<file path="src/rtl/fba_pkg.sv">
// Shared definitions for the flop bank arbiter: FSM state encoding and hold counter width.
package fba_pkg;

  typedef enum logic [1:0] {
    FBA_IDLE  = 2'd0,
    FBA_WRITE = 2'd1,
    FBA_HOLD  = 2'd2
  } fba_state_e;

  localparam int unsigned FBA_CNT_W = 4;

endpackage

</file>
<file path="src/rtl/fba_rr_pick.sv">
// Combinational round-robin picker: first set request at or after the pointer, wrapping.
module fba_rr_pick #(
  parameter int unsigned N_REQ = 4,
  parameter int unsigned IDX_W = $clog2(N_REQ)
) (
  input  logic [N_REQ-1:0] ireq,
  input  logic [IDX_W-1:0] iptr,
  output logic [N_REQ-1:0] owinner_c,
  output logic [IDX_W-1:0] oidx_c,
  output logic             ovalid_c
);

  logic [IDX_W-1:0] cand;

  always_comb begin
    cand      = '0;
    owinner_c = '0;
    oidx_c    = '0;
    ovalid_c  = 1'b0;
    for (int unsigned i = 0; i < N_REQ; i++) begin
      cand = IDX_W'((32'(iptr) + i) % N_REQ);
      if (!ovalid_c && ireq[cand]) begin
        ovalid_c = 1'b1;
        oidx_c   = cand;
      end
    end
    owinner_c[oidx_c] = ovalid_c;
  end

endmodule

</file>
<file path="src/rtl/flop_bank_arbiter.sv">
// Round-robin sequencer loading one shared WIDTH-bit register from N_REQ requesters.
// Optional back-to-back locking of the current grant is enabled with `define FBA_LOCK_EN.
module flop_bank_arbiter
  import fba_pkg::*;
#(
  parameter int unsigned N_REQ = 4,
  parameter int unsigned WIDTH = 8,
  parameter int unsigned HOLD  = 2
) (
  input  logic                   iclk,
  input  logic                   irst_n,
  input  logic [N_REQ-1:0]       ireq,
  input  logic [N_REQ*WIDTH-1:0] idata,
`ifdef FBA_LOCK_EN
  input  logic [N_REQ-1:0]       ilock,
`endif
  output logic [N_REQ-1:0]       ogrant,
  output logic [N_REQ-1:0]       oack,
  output logic [WIDTH-1:0]       oQ,
  output logic [WIDTH-1:0]       oQN,
  output logic                   obusy
);

  localparam int unsigned IDX_W = $clog2(N_REQ);

  fba_state_e           state_q, state_d;
  logic [N_REQ-1:0]     grant_q, grant_d;
  logic [N_REQ-1:0]     ack_q, ack_d;
  logic [WIDTH-1:0]     q_q, q_d;
  logic [IDX_W-1:0]     ptr_q, ptr_d;
  logic [IDX_W-1:0]     g_q, g_d;
  logic [FBA_CNT_W-1:0] cnt_q, cnt_d;
  logic                 busy_q, busy_d;

  logic [N_REQ-1:0]     win_c;
  logic [IDX_W-1:0]     win_idx_c;
  logic                 win_valid_c;
  logic [IDX_W-1:0]     next_ptr_c;
  logic                 lock_c;
  logic [WIDTH-1:0]     lane [N_REQ];

  for (genvar i = 0; i < N_REQ; i++) begin : g_lane
    assign lane[i] = idata[i*WIDTH +: WIDTH];
  end

  fba_rr_pick #(
    .N_REQ (N_REQ),
    .IDX_W (IDX_W)
  ) u_pick (
    .ireq      (ireq),
    .iptr      (ptr_q),
    .owinner_c (win_c),
    .oidx_c    (win_idx_c),
    .ovalid_c  (win_valid_c)
  );

  assign next_ptr_c = (g_q == IDX_W'(N_REQ - 1)) ? '0 : g_q + IDX_W'(1);

`ifdef FBA_LOCK_EN
  assign lock_c = ilock[g_q] & ireq[g_q];
`else
  assign lock_c = 1'b0;
`endif

  // Next-state and datapath: one load per grant, then cooldown unless the grant is locked.
  always_comb begin
    state_d = state_q;
    grant_d = grant_q;
    ack_d   = '0;
    q_d     = q_q;
    ptr_d   = ptr_q;
    g_d     = g_q;
    cnt_d   = cnt_q;
    unique case (state_q)
      FBA_IDLE: begin
        if (win_valid_c) begin
          grant_d = win_c;
          g_d     = win_idx_c;
          state_d = FBA_WRITE;
        end
      end
      FBA_WRITE: begin
        ptr_d = next_ptr_c;
        if (ireq[g_q]) begin
          q_d   = lane[g_q];
          ack_d = grant_q;
          if (HOLD == 0) begin
            if (!lock_c) begin
              grant_d = '0;
              state_d = FBA_IDLE;
            end
          end else begin
            cnt_d   = FBA_CNT_W'(HOLD);
            state_d = FBA_HOLD;
          end
        end else begin
          // Requester withdrew before the load: abort without ack.
          grant_d = '0;
          state_d = FBA_IDLE;
        end
      end
      FBA_HOLD: begin
        if (cnt_q <= FBA_CNT_W'(1)) begin
          if (lock_c) begin
            state_d = FBA_WRITE;
          end else begin
            grant_d = '0;
            state_d = FBA_IDLE;
          end
        end else begin
          cnt_d = cnt_q - FBA_CNT_W'(1);
        end
      end
      default: begin
        grant_d = '0;
        state_d = FBA_IDLE;
      end
    endcase
    busy_d = (state_d != FBA_IDLE);
  end

  always_ff @(posedge iclk or negedge irst_n) begin
    if (!irst_n) begin
      state_q <= FBA_IDLE;
      grant_q <= '0;
      ack_q   <= '0;
      q_q     <= '0;
      ptr_q   <= '0;
      g_q     <= '0;
      cnt_q   <= '0;
      busy_q  <= 1'b0;
    end else begin
      state_q <= state_d;
      grant_q <= grant_d;
      ack_q   <= ack_d;
      q_q     <= q_d;
      ptr_q   <= ptr_d;
      g_q     <= g_d;
      cnt_q   <= cnt_d;
      busy_q  <= busy_d;
    end
  end

  assign ogrant = grant_q;
  assign oack   = ack_q;
  assign oQ     = q_q;
  assign oQN    = ~q_q;
  assign obusy  = busy_q;

endmodule

</file>
<file path="config.mk">
export PLATFORM = asap7
export DESIGN_NAME = flop_bank_arbiter
export DESIGN_NICKNAME = d
export VERILOG_FILES = /design/src/rtl/fba_pkg.sv /design/src/rtl/fba_rr_pick.sv /design/src/rtl/flop_bank_arbiter.sv
export SDC_FILE = /design/constraint.sdc
export NUM_CORES = 1
export LEC_CHECK = 0
export BUFFER_PORTS_ARGS = -buffer_cell BUFx2_ASAP7_75t_R
export CORE_MARGIN = 1
export CORE_UTILIZATION = 55
export CORNER = BC
export CTS_CLUSTER_DIAMETER = 25
export DETAILED_ROUTE_END_ITERATION = 8
export PLACE_DENSITY = 0.85
export SLEW_MARGIN = 20
export SYNTH_ARGS = -nofsm -noshare
export SYNTH_HDL_FRONTEND = slang
export SYNTH_SLANG_ARGS = --single-unit
</file>
<file path="constraint.sdc">
# times in ps, capacitances in fF
create_clock -name iclk -period 280 [get_ports iclk]
set_input_delay 14 -clock iclk [delete_from_list [all_inputs] [get_ports iclk]]
set_output_delay 14 -clock iclk [all_outputs]
set_load 1 [all_outputs]
</file>
==> results.cfg, run 1 <==
[timing]
min_period_ps = 200
slew-limit-headroom_pct = 73.2
drv_slew = 0
skew_ps = 4.36
rsz0062_at_grt = false
clock.fmax_ghz = 5.00
hold_viol = 0
setup_ws_ps = 80.1
finalSetupViolCount = 0
period_share_pct = 71.4
setup-tns-final_ps = 0
tightest_slew_ps = 85.7

[power_and_ir_drop]
ir_drop_mv = 5.54
powerDensity_nw_per_um2 = 27900
power_mw = 0.856
power_leakage_nw = 15.0

[cells_and_area]
drive_gt1_share_pct = 49.0
postLayoutCellArea_um2 = 30.7
diodes = 0
fillers = 244
area_growth_syn_to_layout_pct = 29.0
final_nets = 300

[floorplan]
start_util_pct = 56.2
die_x_um = 8.58
coreArea_um2 = 42.3
die_h_um = 8.58
fp-row-count = 24
io_pins = 63
dieArea_um2 = 73.6

[yosys]
ys_ff_latch = 27
synth_top_cell_area_share_pct = 43.0
seq_area_frac_synth_pct = 43.0
synth_warnings = 1
synth_area_leaders = DFFASRHQNx1, AO21x1, AND2x2
syn_inst = 172
post-synth-top-count-cell = DFFASRHQNx1
synth_top_area_cell = DFFASRHQNx1
avgSynthCellArea_um2 = 0.138
netlist_area_um2 = 23.8
synth_commonest_cells = DFFASRHQNx1, AO21x1, AND2x2, INVx1, OR2x2
synth.distinct_cells = 30
synth_flop_cell = DFFASRHQNx1
async_flop_share_pct = 100

[worst_setup_path]
r2r-end = cnt_q[2]
crit_path_end_kind = flop
crit_type = reg -> reg
crit_fanout = 18
reg2reg_from = g_q[1]
worst-endpoint-required_ps = 307
cp-start-kind = flop
ff2ff_setup_slack_ps = 80
critPathArrivalTime_ps = 227
ff2ff_path_depth = 5

[placement]
io_buffers = 62
gp_congestion = 0.505
pre_cts_slack_ps = 86.9
placed_area_um2 = 30.2
dpl.hpwl_um = 373

[detailed_routing]
drt_wl_total_um = 461
post_drt_via_cell_ratio = 5.91
num_vias = 1826
drt_first_pass_iters = 2
drt-wirelength-per-cell_um = 1.49
drt-initial-drc-count = 57
drc = 0
ant_nets = 0

[hold_path]
worstHoldPathType = in -> reg
min_from = ireq[3]
worstHoldEndpoint = ogrant[0]
min_path_cells = 4

[run_status]
status = completed

[grt]
first_global_vias = 1803
overflow = 0
grt_pass1_wl_um = 775
grt_max_degree = 28
grt.total_usage_pct = 7.87

[cts]
clock_sinks = 27
clock-root-buffer = BUFx2
clk_path_buf_depth = 2
post-cts-setup-buffers = 0
clk_pin_slew_ps = 37
htree_levels = 1
clk_latency_ps = 39
cts_tree = done
cts-buffers-inserted = 3

[flow_run]
cap_viol_max_count = 0
[worst max path at each step]
| stage | from | end | slack [ps] | cells past startpoint |
|---|---|---|---|---|
| 2_1_floorplan | g_q[1] | oQ[0] | 99 | 7 |
| 3_3_place_gp | g_q[1] | cnt_q[2] | 90 | 5 |
| 3_5_place_dp | g_q[1] | cnt_q[2] | 87 | 5 |
| 4_1_cts | g_q[1] | cnt_q[2] | 80 | 5 |
| 5_1_grt | g_q[1] | cnt_q[2] | 73 | 5 |
| 6_report | g_q[1] | cnt_q[2] | 80 | 5 |
[worst max-delay path, cell delays in order (launching register included)]
cell and delay [ps]:
DFFASRHQNx1 68, INVx6 20, AO211x2 28, AO31x2 27
AND3x1 25, OA21x2 18
[power by group]
group	switching (mW)	internal [mW]	total, mW
Combinational	0.244	0.280	0.524
Clock	0.0476	0.0174	0.0651
Sequential	0.0519	0.215	0.267
Total	0.344	0.513	0.856
[cell type report]
cell class                      count  area, um^2  area share (%)
Sequential cell                    27        10.2            33.3
Clock buffer                        3       0.219           0.712
Timing Repair Buffer               67        4.91            16.0
Tie cell                           27        1.18            3.85
Inverter                           26        1.21            3.94
Clock inverter                      1      0.0875           0.285
Tap cell                           48        1.40            4.56
Multi-Input combinational cell    110        11.5            37.3
[stage by stage]
step,instances,util (%),hold slack (ps)
6_report,309,72.5,3.96
4_1_cts,309,72.5,3.30
2_1_floorplan,198,-,-2.90
3_5_place_dp,302,71.3,30.3
3_3_place_gp,302,71.3,30.0
5_1_grt,309,72.5,5.19
[cells by family (layout without fill, tap and decap cells)]
family	after synthesis	in the layout	share of synthesized area, %
DFF	27	27	43.0
buffers and inverters	34	97	8.64
and+or+nand+nor	49	49	19.5
other	1	27	0.184
AOI/OAI and AO/OA	60	60	28.0
xor gates and xnor gates	1	1	0.674
[what timing repair did]
item | CTS | global route
setup endpoints to repair | 0 | 0
hold buffers | 3 | 0
hold endpoints to repair | 28 | 0
gates resized for setup | 0 | 0
[sequential cells by signal, indices dropped and copies added (netlist names)]
| name | count |
|---|---|
| cnt_q | 4 |
| g_q | 2 |
| oQ | 8 |
| oack | 4 |
| obusy | 1 |
| ogrant | 4 |
| ptr_q | 2 |
| state_q | 2 |
[cell usage in the layout (no fill, tap or decap)]
cell type	n
AND2x2	25
NAND2x1	2
OR2x2	10
NOR3x1	2
INVx4	1
INVx1	25
NOR2x1	3
OA21x2	5
AOI22x1	2
AO221x1	2
AO211x2	2
BUFx3	2
AO22x1	1
AOI21x1	4
AND3x4	1
INVx6	1
AO32x1	2
BUFx2	68
AO21x2	3
TIEHIx1	27
XOR2x2	1
OAI21x1	2
AND3x1	4
AO21x1	26
DFFASRHQNx1	27
AO31x2	1
OA211x2	8
OR4x1	1
NAND3x1	1
OAI22x1	2
[routing by layer]
metal,vias to the layer above,share of wire [%],track usage [%],wire length (um)
M1,725,-,-,-
M2,926,34,17.0,157
M3,141,45,14.3,209
M4,34,14,3.62,64
M5,0,6.3,3.91,29
M6,0,0,0,0
M7,-,0,0,0
No activity file was read; power rests on OpenSTA's default activity.
==> run 2: changes to the inputs <==
- CORE_UTILIZATION: 55 -> 51
- PLACE_DENSITY: 0.85 -> 0.8
- clock period: 280 -> 190 ps (I/O delays scaled with it)
==> run 2 against run 1 <==
  * Worst setup slack got worse by 74 ps
  * Flip-flop and latch count did not move
  * Sequential share of layout area fell by 1.6 points
==> results.cfg, run 2 (synthesis gave the netlist of run 1 again) <==
[detailed_routing]
drt_first_pass_iters = 2
drt-wirelength-per-cell_um = 1.47
drc = 0
num_vias = 1890
ant_nets = 0
drt_wl_total_um = 475
post_drt_via_cell_ratio = 5.83
drt-initial-drc-count = 32

[cells_and_area]
drive_gt1_share_pct = 51.8
postLayoutCellArea_um2 = 32.2
fin_cells = 324
final_cell_mix = BUFx2, DFFASRHQNx1, TIEHIx1
largest_register_ff_count = 8
final_util_pct = 70.2
final_common_cell = BUFx2
final_nets = 313
area_growth_syn_to_layout_pct = 35.5
diodes = 0

[grt]
first_global_vias = 1760
grt_max_degree = 28
grt_pass1_wl_um = 764
grt.total_usage_pct = 7.70
overflow = 0

[worst_setup_path]
crit_type = reg -> reg
crit_path_end_kind = flop
r2r-end = cnt_q[2]
crit_fanout = 7
worst-endpoint-required_ps = 215
reg2reg_from = g_q[1]
cp-start-kind = flop
ff2ff_path_depth = 6
ff2ff_setup_slack_ps = 6
critPathArrivalTime_ps = 209

[cts]
cts_tree = done
clock_sinks = 27
cts-buffers-inserted = 3
clk_pin_slew_ps = 35
clock-root-buffer = BUFx2
clk_path_buf_depth = 2
htree_levels = 1
clk_latency_ps = 38

[timing]
setup_ws_ps = 5.80
drv_slew = 0
tightest_slew_ps = 86.5
worst_hold_slack_ps = 2.63
clock.fmax_ghz = 5.43
setup-tns-final_ps = 0
slew-limit-headroom_pct = 73.0
rsz0062_at_grt = false
period_share_pct = 96.9
hold_viol = 0
finalSetupViolCount = 0
min_period_ps = 184
skew_ps = 4.39

[placement]
gp_congestion = 0.533
placed_area_um2 = 30.8
placedCellCount = 310
dpl.hpwl_um = 385
pre_cts_slack_ps = 2.72
io_buffers = 62

[power_and_ir_drop]
power_leakage_nw = 16.3
power_mw = 1.38
powerDensity_nw_per_um2 = 42700
ir_drop_mv = 8.03

[floorplan]
fp-row-count = 25
start_util_pct = 51.8
die_h_um = 8.83
dieArea_um2 = 78.0
coreArea_um2 = 45.9
die_x_um = 8.83
io_pins = 63

[hold_path]
worstHoldPathType = in -> async

[flow_run]
cap_viol_max_count = 0

[run_status]
status = completed
-- run 2: changes by cell type in the layout (fill, tap and decap cells not counted), sizes merged --
cell	before	now
BUF	70	84
INV	27	26
-- run 2: repair_timing --
item / CTS / global route
setup buffers: 3 / 3
hold endpoints to repair: 28 / 1
resized for setup: 1 / 2
hold buffers: 3 / 1
endpoints found under the setup margin: 9 / 12
gates cloned: 0 / 0
pin swaps: 1 / 2
-- run 2: worst max-delay path, cell delays in order, from the launching register on --
cell and delay [ps]:
DFFASRHQNx1 56, BUFx6f 19, INVx6 6, AO211x2 25, AO31x2 25, AND3x4 23
OA21x2 16
-- run 2: final cells by class --
| cell class | count | area (um^2) |
|---|---|---|
| clock buffer | 4 | 0.452 |
| fill | 271 | 13.7 |
| inverter | 26 | 1.21 |
| multi-input combinational | 110 | 11.6 |
| sequential | 27 | 10.2 |
| tap | 50 | 1.46 |
| tie | 27 | 1.18 |
| timing repair buffer | 80 | 6.12 |
-- run 2: worst max-delay path by stage --
| stage | startpoint | end | slack (ps) | depth (start not counted) |
|---|---|---|---|---|
| 2_1_floorplan | g_q[1] | oQ[0] | 9 | 7 |
| 3_3_place_gp | g_q[1] | oQ[6] | 4 | 6 |
| 3_5_place_dp | g_q[1] | oQ[0] | 3 | 6 |
| 4_1_cts | g_q[1] | oQ[6] | -0.1 | 5 |
| 5_1_grt | g_q[1] | cnt_q[2] | 0.7 | 6 |
| 6_report | g_q[1] | cnt_q[2] | 6 | 6 |
-- run 2: report_power, final --
group	leakage [nW]	internal (mW)	switching (mW)
Clock	0.359	0.0576	0.0653
Sequential	3.00	0.316	0.0649
Combinational	12.9	0.485	0.388
Total	16.3	0.859	0.518
-- run 2: layer usage --
metal	GRT usage (%)	wire, um	vias to the layer above
M2	16.1	164	984
M5	3.63	27	0
M4	4.53	67	30
M7	0	0	-
M6	0	0	0
M3	13.8	216	125
M1	-	-	751
